**config.mk**
```make
export PLATFORM = ihp-sg13g2
export DESIGN_NAME = hazard_ctrl
export DESIGN_NICKNAME = d
export VERILOG_FILES = /design/src/rtl/hazard_pkg.sv /design/src/rtl/hazard_match.sv /design/src/rtl/hazard_ctrl.sv
export SDC_FILE = /design/constraint.sdc
export NUM_CORES = 1
export LEC_CHECK = 0
export ABC_AREA = 1
export BUFFER_PORTS_ARGS = -buffer_cell sg13g2_buf_2
export CORE_AREA = 22 22 85 88
export DETAILED_ROUTE_END_ITERATION = 10
export DIE_AREA = 0 0 107 110
export GPL_TIMING_DRIVEN = 0
export HOLD_SLACK_MARGIN = 0.05
export PLACE_DENSITY_LB_ADDON = 0.08
export RECOVER_POWER = 50
export REMOVE_ABC_BUFFERS = 1
export SETUP_SLACK_MARGIN = 0.02
export SLEW_MARGIN = 10
export SYNTH_ARGS = -nofsm -noshare
export SYNTH_HDL_FRONTEND = slang
export SYNTH_HIERARCHICAL = 1
export SYNTH_SLANG_ARGS = --single-unit
```
**constraint.sdc**
```tcl
create_clock -name clk -period 1.37 [get_ports clk]
set_input_delay 0.3425 -clock clk [delete_from_list [all_inputs] [get_ports clk]]
set_output_delay 0.3425 -clock clk [all_outputs]
set_load 0.1 [all_outputs]
```
**src/rtl/hazard_pkg.sv**
```systemverilog
// hazard_pkg: shared types and constants for the pipeline hazard controller
package hazard_pkg;
    localparam int REG_AW_DEF = 4;
    localparam logic [31:0] NOP_INSN = 32'h0000_0013;
    typedef enum logic [1:0] {RUN, LSTALL, MWAIT} hz_state_t;
endpackage

```
**src/rtl/hazard_match.sv**
```systemverilog
// hazard_match: source/destination register compare with optional r0 mask
module hazard_match
    import hazard_pkg::*;
#(
    parameter int REG_AW     = REG_AW_DEF,
    parameter bit R0_IS_ZERO = 1'b1
) (
    input  logic              en,
    input  logic [REG_AW-1:0] src,
    input  logic [REG_AW-1:0] dst,
    output logic              hit
);
    assign hit = en && src == dst && !(R0_IS_ZERO && dst == '0);
endmodule

```
**src/rtl/hazard_ctrl.sv**
```systemverilog
// hazard_ctrl: load-use / memory-wait / branch-squash stall controller; HAZARD_STATS_EN adds stall and flush counters
module hazard_ctrl
    import hazard_pkg::*;
#(
    parameter int REG_AW     = REG_AW_DEF,
    parameter int LOAD_LAT   = 1,
    parameter bit R0_IS_ZERO = 1'b1
) (
    input  logic              clk,
    input  logic              rst_n,
    input  logic              id_valid,
    input  logic [REG_AW-1:0] id_rs,
    input  logic [REG_AW-1:0] id_rt,
    input  logic              id_uses_rs,
    input  logic              id_uses_rt,
    input  logic              ex_valid,
    input  logic              ex_is_load,
    input  logic [REG_AW-1:0] ex_rd,
    input  logic              ex_wr_en,
    input  logic              branch_taken,
    input  logic              mem_busy,
    output logic              pc_hold,
    output logic              ifid_hold,
    output logic              ifid_flush,
    output logic              idex_bubble,
    output logic              exmem_hold,
    output logic              memwb_bubble,
    output logic              stall_active
`ifdef HAZARD_STATS_EN
    ,
    output logic [15:0]       stall_cycles,
    output logic [15:0]       flush_count
`endif
);
    hz_state_t state, state_d, saved, saved_d, eff;
    logic [2:0] cnt, cnt_d;
    logic hit_rs, hit_rt, load_use;
    logic ph, ih, fl, ib, eh, mb;

    hazard_match #(.REG_AW(REG_AW), .R0_IS_ZERO(R0_IS_ZERO)) u_rs (
        .en(id_uses_rs), .src(id_rs), .dst(ex_rd), .hit(hit_rs)
    );
    hazard_match #(.REG_AW(REG_AW), .R0_IS_ZERO(R0_IS_ZERO)) u_rt (
        .en(id_uses_rt), .src(id_rt), .dst(ex_rd), .hit(hit_rt)
    );

    assign load_use = id_valid && ex_valid && ex_is_load && ex_wr_en && (hit_rs || hit_rt);
    // a memory wait resumes the saved state in its exit cycle, so it is evaluated as that state
    assign eff = state == MWAIT ? saved : state;

    // next state and stage controls, priority mem_busy > branch > countdown/load-use
    always_comb begin
        state_d = eff;
        saved_d = saved;
        cnt_d = cnt;
        {ph, ih, fl, ib, eh, mb} = '0;
        if (mem_busy) begin
            state_d = MWAIT;
            saved_d = eff;
            {ph, ih, eh, mb} = '1;
        end else if (branch_taken) begin
            state_d = RUN;
            cnt_d = '0;
            {fl, ib} = '1;
        end else if (eff == LSTALL) begin
            {ph, ih, ib} = '1;
            cnt_d = cnt - 3'd1;
            state_d = cnt == 3'd1 ? RUN : LSTALL;
        end else if (load_use) begin
            {ph, ih, ib} = '1;
            if (LOAD_LAT > 1) begin
                state_d = LSTALL;
                cnt_d = 3'(LOAD_LAT - 1);
            end
        end
    end

    // state, saved-state and bubble countdown registers
    always_ff @(posedge clk or negedge rst_n) begin
        if (!rst_n) begin
            state <= RUN;
            saved <= RUN;
            cnt <= '0;
        end else begin
            state <= state_d;
            saved <= saved_d;
            cnt <= cnt_d;
        end
    end

    assign pc_hold      = rst_n && ph;
    assign ifid_hold    = rst_n && ih;
    assign ifid_flush   = rst_n && fl;
    assign idex_bubble  = rst_n && ib;
    assign exmem_hold   = rst_n && eh;
    assign memwb_bubble = rst_n && mb;
    assign stall_active = rst_n && state != RUN;

`ifdef HAZARD_STATS_EN
    // saturating counters of held-PC cycles and IF/ID flush cycles
    always_ff @(posedge clk or negedge rst_n) begin
        if (!rst_n) begin
            stall_cycles <= '0;
            flush_count <= '0;
        end else begin
            if (pc_hold && stall_cycles != 16'hFFFF) stall_cycles <= stall_cycles + 16'd1;
            if (ifid_flush && flush_count != 16'hFFFF) flush_count <= flush_count + 16'd1;
        end
    end
`endif
endmodule

```
==> metrics.txt, run 1 <==
commonest non-fill, non-tap cell in the layout buf_2; CP Capture Type output pin; distinct cell type count after synthesis 19; sw frac 0.269; max-fanout violation count 0; Initial Utilization 0.267; Reg2Reg Capture Point cnt[0]; initial antenna violation count 0; Core Box Area 0.00404 mm²; Initial DRT Pass Iterations 4; failing checks negative setup slack; Num CTS Buffers 3; Die H 110 µm; register share of total power 0.523; global-route wire length before repair 3.95 mm; Antenna Violating Nets Remaining 0; Final Hold Slack 0.322 ns; fillcell total 277; FF+latch count, synth 7; Hold Crit Depth 2; Final HPWL DP 2.12 mm; clk sink count 7; via-per-instance ratio 5.01; relative slew slack 0.913; Yosys Warn Count 5; Inserted Diodes 0; R2R depth 8; Clk pwr share 0.165; max frequency 662 MHz; power per cell area 359 mW/mm²; fin crit share 1.10; Setup Skew 0.000723 ns; die footprint 0.0118 mm²; Syn Inst Count 86; drt drc 0; setup slack after layout -0.141 ns; R2R Path Start state[0]; tap cells 0; pre-CTS setup slack -0.250 ns; WL final 2.60 mm; switching power 0.156 mW; grt ovf 0; clock transition at the registers of the reported paths 0.05 ns; CTS H-tree depth 1; I/O Buffers 28; status complete, but fails checks; GPL Wtd Cong 0.534; fraction of layout cells with a size suffix above 1 0.517; largest net degree at the start of global routing 9; Worst Hold Launch cnt[2]; Max Slew Vio Count 0; clk buf depth 2; Mean Syn Cell Area 12.5 µm²; Critical Path Fanout Max 2; Hold Path Class flip-flop to flip-flop; Max Cap Violations 0; CTS tree done; DR vias 591; crit path DAT 1.17 ns; Cell Rows 17; crit start category input port; area of the mapped netlist 0.00108 mm²; vias in the first global route 632; setup TNS -0.404 ns; Area Growth Syn to Fin 49.7%; NumNets Final 141; Gate power share 0.313; clk root buf buf_2; Crit Path Category input port to output pin; post-route cell area 0.00161 mm²; Top-Level Pins 29; final setup fails 3; WHS Endpoint cnt[2]; Final Core Density 0.399; # hold bufs at CTS 0; Peak supply drop 0.776 mV; GRT Total Usage 0.0319; 1st-iter DRT viols 3; Worst Max-Slew Pin Slew 0.218 ns; internal power 0.424 mW; Hold Fails Final Rpt 0; R2R setup slack 0.62 ns; routed wire length per instance 22.0 µm; worst skew pair latency 0.15 ns; post-synthesis sequential area ratio 0.318; crit path time final 1.51 ns; Leak 162 nW; die width 107 µm; commonest non-fill, non-tap cells in the layout buf_2, nand2_2, nor2_2, nand2_1, buf_8; area post-placement 0.00132 mm²; RSZ-0062 raised after global routing yes; CP required 1.03 ns
stage by stage:
stage	total power, mW	instances
floorplan	0.403	84
global placement	0.450	112
detailed placement	0.452	113
CTS	0.578	118
global route	0.603	118
finish	0.580	118
how the worst max path moves through the flow:
stage / end / from / slack [ns]
floorplan: ifid_hold / ex_rd[1] / -0.61
global placement: ifid_hold / ex_rd[1] / -0.25
detailed placement: ifid_hold / ex_rd[1] / -0.25
CTS: ifid_hold / id_rs[1] / -0.15
global route: ifid_hold / id_rs[1] / -0.20
finish: idex_bubble / id_rs[2] / -0.14
logic make-up after synthesis:
kind of cell,Yosys count,share of synthesized area
muxes,1,0.0168
AOI/OAI and AO/OA,7,0.0640
xor gates and xnor gates,7,0.0943
buffers and inverters,13,0.0842
DFF,7,0.318
and+or+nand+nor,51,0.423
state kept, by name, indices dropped and copies added, names as in the netlist:
signal / count
cnt: 3
saved: 2
state: 2
timing repair:
item                                    in CTS  in global routing
pin swaps                                    4                  1
gates cloned                                 0                  0
gates resized for setup                     22                  6
endpoints found under the setup margin       7                  6
setup buffers                                1                  0
layout make-up:
cell class,count,area [µm²],area share
inverter,11,74.4,0.0461
clock buffer,3,27.2,0.0169
clock inverter,1,5.44,0.00337
timing repair buffer,30,492,0.305
sequential,7,343,0.213
multi-input combinational,66,671,0.416
power groups by stage:
stage | logic (mW) | registers [mW] | clock network [mW]
detailed placement | 0.145 | 0.307 | 0
finish | 0.181 | 0.303 | 0.0955
global route | 0.194 | 0.304 | 0.105
CTS | 0.176 | 0.303 | 0.0987
global placement | 0.143 | 0.307 | 0
floorplan | 0.0974 | 0.305 | 0
cell usage after synthesis:
| library cell | instances | area share |
|---|---|---|
| inv_1 | 6 | 0.030 |
| xor2_1 | 6 | 0.081 |
| nor2_2 | 7 | 0.071 |
| nand2_1 | 13 | 0.088 |
| nand2b_1 | 3 | 0.025 |
| buf_1 | 2 | 0.013 |
| nand2_2 | 12 | 0.12 |
| nand3_1 | 4 | 0.034 |
| nor2b_1 | 1 | 0.0084 |
| o21ai_1 | 2 | 0.017 |
| inv_2 | 3 | 0.020 |
| mux2_1 | 1 | 0.017 |
| inv_4 | 2 | 0.020 |
| a21oi_1 | 4 | 0.034 |
| a221oi_1 | 1 | 0.013 |
| dfrbpq_1 | 7 | 0.32 |
| nor2_1 | 10 | 0.067 |
| nor3_1 | 1 | 0.0084 |
| xnor2_1 | 1 | 0.013 |
worst max-delay path, cell delays in order:
cell	delay, ns
buf_8	0.06
xor2_1	0.10
nor2_2	0.07
nand2_2	0.05
nor2_2	0.06
nor2_2	0.04
nand2b_1	0.09
nand2_2	0.05
buf_1	0.08
nor2_2	0.04
nor2_2	0.07
buf_8	0.12
routing by layer:
metal | up-vias | wire length [µm] | global-route usage
Metal1 | 331 | - | -
Metal2 | 252 | 1480 | 0.0825
Metal3 | 8 | 1100 | 0.0487
Metal4 | 0 | 23 | 0
Metal5 | - | 0 | 0
Power figures use the tool's default switching activity.
==> inputs of run 2 (changes only) <==
--- a/config.mk
+++ b/config.mk
@@ -12,12 +12,12 @@
 export DIE_AREA = 0 0 107 110
 export GPL_TIMING_DRIVEN = 0
 export HOLD_SLACK_MARGIN = 0.05
-export PLACE_DENSITY_LB_ADDON = 0.08
+export PLACE_DENSITY = 0.58
 export RECOVER_POWER = 50
 export REMOVE_ABC_BUFFERS = 1
 export SETUP_SLACK_MARGIN = 0.02
+export SKIP_CTS_REPAIR_TIMING = 1
 export SLEW_MARGIN = 10
 export SYNTH_ARGS = -nofsm -noshare
 export SYNTH_HDL_FRONTEND = slang
-export SYNTH_HIERARCHICAL = 1
 export SYNTH_SLANG_ARGS = --single-unit
==> metrics.txt, run 2 <==
Syn Inst Count 89; Worst Max-Slew Pin Slew 0.254 ns; Yosys Warn Count 1; worst skew pair latency 0.15 ns; CP Capture Type output pin; Leak 164 nW; initial antenna violation count 0; setup TNS -0.0123 ns; fin crit share 1.00; Initial Utilization 0.251; CTS H-tree depth 1; vias in the first global route 633; Total Power 0.676 mW; CTS tree done; Final HPWL DP 2.12 mm; Area Growth Syn to Fin 54.3%; clk sink count 7; Worst Path Buf+Inv 3; commonest non-fill, non-tap cells in the layout buf_2, inv_1, nand2_2; Top-Level Pins 29; Worst setup startpoint ex_rd[1]; failing checks negative setup slack; CP Cell Sequence buf_8, inv_4, nand2_1, nand3_1, nor2b_2, nand2_2, nand2_2, nand2_2, nand2_2, nand2_2, nand2_2, buf_8; commonest non-fill, non-tap cell in the layout buf_2; Largest register FFs 3; crit path time final 1.38 ns; most common cell in the synthesized netlist nor2_1; relative slew slack 0.899; max-fanout violation count 0; clock transition at the registers of the reported paths 0.05 ns; grt ovf 0; RSZ-0062 raised after global routing yes; Num CTS Buffers 3; Slowest-stage cell, CP buf_8; GPL Wtd Cong 0.520; distinct cell type count after synthesis 20; dominant cell type by area after synthesis dfrbpq_1; max frequency 726 MHz; Inserted Diodes 0; share of the synthesized area in the top cell type 0.339; Top delay family on crit path simple AND/OR/NAND/NOR gates; post-synthesis sequential area ratio 0.339; 1st-iter DRT viols 24; die width 107 µm; Hold Path Class flip-flop to flip-flop; crit path DAT 1.03 ns; Core Box Area 0.00404 mm²; Largest Register cnt; R2R setup slack 0.38 ns; Mean Syn Cell Area 11.4 µm²; Cell Rows 17; die footprint 0.0118 mm²; DR vias 607; R2R Path Start state[0]; clk buf depth 2; CP required 1.03 ns; final setup fails 2; drt drc 0; most frequent cells after synthesis nor2_1, inv_1, nand2_1; Max Slew Vio Count 0; I/O Buffers 28; ys flop type dfrbpq_1; synth top area cells dfrbpq_1, nor2_1, nand2_1; Initial DRT Pass Iterations 4; Max Cap Violations 0; WL final 2.65 mm; Crit Path Category input port to output pin; NumNets Final 143; routed wire length per instance 22.0 µm; fraction of layout cells with a size suffix above 1 0.517; Setup Skew 0.00522 ns; Die H 110 µm; tap cells 0; CP most frequent cell nand2_2; crit start category input port; status complete, but fails checks; Critical Path Fanout Max 3; clk root buf buf_2; area of the mapped netlist 0.00101 mm²; Critical Path Max Stage Delay 0.12 ns; via-per-instance ratio 5.06; Hold Fails Final Rpt 0; Regs by FF count cnt: 3 flops, saved: 2 flops, state: 2 flops; setup slack after layout -0.00649 ns; power per cell area 433 mW/mm²; fillcell total 277; Antenna Violating Nets Remaining 0; FF+latch count, synth 7; largest net degree at the start of global routing 9; Worst Hold Launch saved[1]; Peak supply drop 2.45 mV; GRT Total Usage 0.0317; global-route wire length before repair 4.02 mm
==> run 2: cell types whose count changed after synthesis, moves of 3 or more <==
cell,change
nand2_2,-9
nor4_1,+3
inv_1,+9
nor2b_1,+5
o21ai_1,+5
nor2_1,+6
nor2_2,-6
xor2_1,-6
==> run 2: area by class of cell <==
cell class	count	area [µm²]	share of cell area
clock buffers	3	27.2	0.0174
inverters	16	111	0.0708
multi-input cells	63	633	0.405
clock inverters	1	5.44	0.00348
flip-flops and latches	7	343	0.220
repair buffers	30	443	0.283
==> run 2: final timing paths <==
| path | to | cells past startpoint |
|---|---|---|
| worst max-delay path | ifid_hold | 12 |
| worst min-delay path | saved[1] | 2 |
| worst max register to register | cnt[1] | 7 |
| worst min register to register | saved[1] | 2 |
| max in group asynchronous | cnt[0] | 2 |
| min in group asynchronous | cnt[2] | 1 |
==> run 2: metal layers <==
| metal | track usage | wire length [µm] |
|---|---|---|
| Metal5 | 0 | 0 |
| Metal3 | 0.0392 | 937 |
| Metal2 | 0.0940 | 1690 |
| Metal4 | 0 | 17 |
==> run 2: kinds of logic (layout without fill, tap and decap cells) <==
family / after synthesis / after routing / share of synthesized area
flops: 7 / 7 / 0.339
xor+xnor: 2 / 2 / 0.0287
simple gates: 49 / 49 / 0.407
compound gates: 12 / 12 / 0.109
buf+inv: 19 / 50 / 0.116
==> run 2: where the power goes <==
| part | total (mW) | switching, mW | internal (mW) |
|---|---|---|---|
| sequential | 0.347 | 0.0192 | 0.327 |
| combinational | 0.237 | 0.130 | 0.107 |
| clock | 0.0927 | 0.0472 | 0.0454 |
==> run 2: through the flow <==
| stage | setup slack, ns | instances | hold slack (ns) | utilization | cell area [µm²] |
|---|---|---|---|---|---|
| after CTS | -0.199 | 120 | 0.314 | 0.318 | 1280 |
| after global routing | -0.0739 | 120 | 0.350 | 0.387 | 1560 |
| after global placement | -0.150 | 114 | 0.296 | 0.306 | 1240 |
| after detailed placement | -0.194 | 116 | 0.298 | 0.310 | 1250 |
| after floorplan | -0.542 | 86 | 0.281 | - | 983 |
| final | -0.00649 | 120 | 0.315 | 0.387 | 1560 |
==> run 2: tightest hold or removal path, cell delays in order (launching register included) <==
cell	delay, ns
dfrbpq_1	0.19
nor2_1	0.07
a21oi_1	0.03
==> inputs of run 3 (changes only) <==
--- a/config.mk
+++ b/config.mk
@@ -5,14 +5,13 @@
 export SDC_FILE = /design/constraint.sdc
 export NUM_CORES = 1
 export LEC_CHECK = 0
-export ABC_AREA = 1
 export BUFFER_PORTS_ARGS = -buffer_cell sg13g2_buf_2
 export CORE_AREA = 22 22 85 88
 export DETAILED_ROUTE_END_ITERATION = 10
 export DIE_AREA = 0 0 107 110
 export GPL_TIMING_DRIVEN = 0
 export HOLD_SLACK_MARGIN = 0.05
-export PLACE_DENSITY = 0.58
+export PLACE_DENSITY = 0.57
 export RECOVER_POWER = 50
 export REMOVE_ABC_BUFFERS = 1
 export SETUP_SLACK_MARGIN = 0.02
==> constraint.sdc (replaced) <==
create_clock -name clk -period 1.25 [get_ports clk]
set_input_delay 0.3125 -clock clk [delete_from_list [all_inputs] [get_ports clk]]
set_output_delay 0.3125 -clock clk [all_outputs]
set_load 0.1 [all_outputs]
==> metrics.txt, run 3 <==
Syn Inst Count 67; final setup fails 3; Final HPWL DP 2.06 mm; Cell Rows 17; Reg2Reg Capture Point cnt[0]; post-synthesis sequential area ratio 0.368; Num CTS Buffers 3; 1st-iter DRT viols 22; I/O Buffers 28; clk root buf buf_2; CP required 0.94 ns; CTS tree done; die width 107 µm; Largest Register cnt; clk sink count 7; max-fanout violation count 0; Initial DRT Pass Iterations 3; Area Growth Syn to Fin 39.9%; global-route wire length before repair 3.70 mm; power per cell area 506 mW/mm²; tap cells 0; Max Slew Vio Count 0; Worst setup startpoint ex_is_load; max frequency 690 MHz; NumNets Final 124; setup slack after layout -0.199 ns; clk buf depth 2; Top-Level Pins 29; DR vias 539; GPL Wtd Cong 0.538; share of the synthesized area in the top cell type 0.368; Leak 177 nW; Inserted Diodes 0; commonest non-fill, non-tap cell in the layout buf_2; Hold Path Class flip-flop to flip-flop; RSZ-0062 raised after global routing yes; CP Capture Type output pin; Critical Path Fanout Max 2; relative slew slack 0.912; FF+latch count, synth 7; crit start category input port; setup TNS -0.597 ns; fin crit share 1.16; most common cell in the synthesized netlist xor2_1; failing checks negative setup slack; Final Core Density 0.323; Regs by FF count cnt: 3 flops, saved: 2 flops, state: 2 flops; Max Cap Violations 0; largest net degree at the start of global routing 9; Crit Path Category input port to output pin; crit path time final 1.45 ns; Mean Syn Cell Area 13.9 µm²; commonest non-fill, non-tap cells in the layout buf_2, xor2_1, inv_1; R2R Path Start state[0]; initial antenna violation count 0; grt ovf 0; die footprint 0.0118 mm²; ys flop type dfrbpq_1; crit path DAT 1.14 ns; GRT Total Usage 0.0293; Worst Hold Launch saved[1]; worst setup path end pc_hold; status complete, but fails checks; Initial Utilization 0.231; WL final 2.40 mm; via-per-instance ratio 5.34; Worst Max-Slew Pin Slew 0.222 ns; vias in the first global route 568; Die H 110 µm; routed wire length per instance 23.8 µm; CTS H-tree depth 1; R2R setup slack 0.21 ns; area of the mapped netlist 933 µm²; most frequent cells after synthesis xor2_1, dfrbpq_1, inv_1; non-filler cells, final 101; Antenna Violating Nets Remaining 0; distinct cell type count after synthesis 22; worst skew pair latency 0.15 ns; Setup Skew 0.00533 ns; Hold Fails Final Rpt 0; clock transition at the registers of the reported paths 0.05 ns; fraction of layout cells with a size suffix above 1 0.337; R2R depth 5; Largest register FFs 3; Total Power 0.660 mW; dominant cell type by area after synthesis dfrbpq_1; Yosys Warn Count 1; Core Box Area 0.00404 mm²; synth top area cells dfrbpq_1, xor2_1, o21ai_1; Peak supply drop 1.21 mV; DP Cell Count 95; drt drc 0
## run 3: per-stage QoR
| stage | worst slack (ns) | hold WS (ns) | cell area (µm²) |
|---|---|---|---|
| global route | -0.331 | 0.330 | 1300 |
| floorplan | -0.982 | 0.272 | 911 |
| global placement | -0.214 | 0.291 | 1160 |
| detailed placement | -0.281 | 0.290 | 1190 |
| finish | -0.199 | 0.303 | 1300 |
| CTS | -0.297 | 0.305 | 1220 |
## run 3: report_power, final
group	internal [mW]	switching, mW
Combinational	0.0819	0.0975
Sequential	0.354	0.0272
Clock	0.0497	0.0494
## run 3: per-layer routing
metal | global-route usage | wire (µm)
Metal4 | 0 | 1
Metal2 | 0.0756 | 1430
Metal5 | 0 | 0
Metal3 | 0.0449 | 972
## run 3: cells by family (layout without fill, tap and decap cells)
logic type / Yosys count / count (layout) / synth area share
muxes: 1 / 1 / 0.0195
xor gates and xnor gates: 8 / 8 / 0.125
and+or+nand+nor: 27 / 27 / 0.272
AOI/OAI and AO/OA: 14 / 14 / 0.152
DFF: 7 / 7 / 0.368
buffers and inverters: 10 / 44 / 0.0642
## run 3: worst min-delay path by stage
stage,end,slack (ns),depth (start not counted)
finish,saved[1],0.30,2
global route,saved[1],0.33,2
CTS,saved[1],0.30,2
detailed placement,saved[1],0.29,2
global placement,saved[0],0.29,2
floorplan,saved[1],0.27,2
## run 3: layout make-up
type / instances / area (µm²)
Sequential cell: 7 / 343
Multi-Input combinational cell: 50 / 535
Clock buffer: 3 / 27.2
Inverter: 7 / 38.1
Fill cell: 288 / 2740
Timing Repair Buffer: 33 / 356
Clock inverter: 1 / 5.44
## run 3: worst max-delay path, stage by stage
cell and delay (ns):
buf_2 0.05, nand4_1 0.16, nor4_1 0.19, a22oi_1 0.15, a21oi_2 0.13, buf_8 0.14
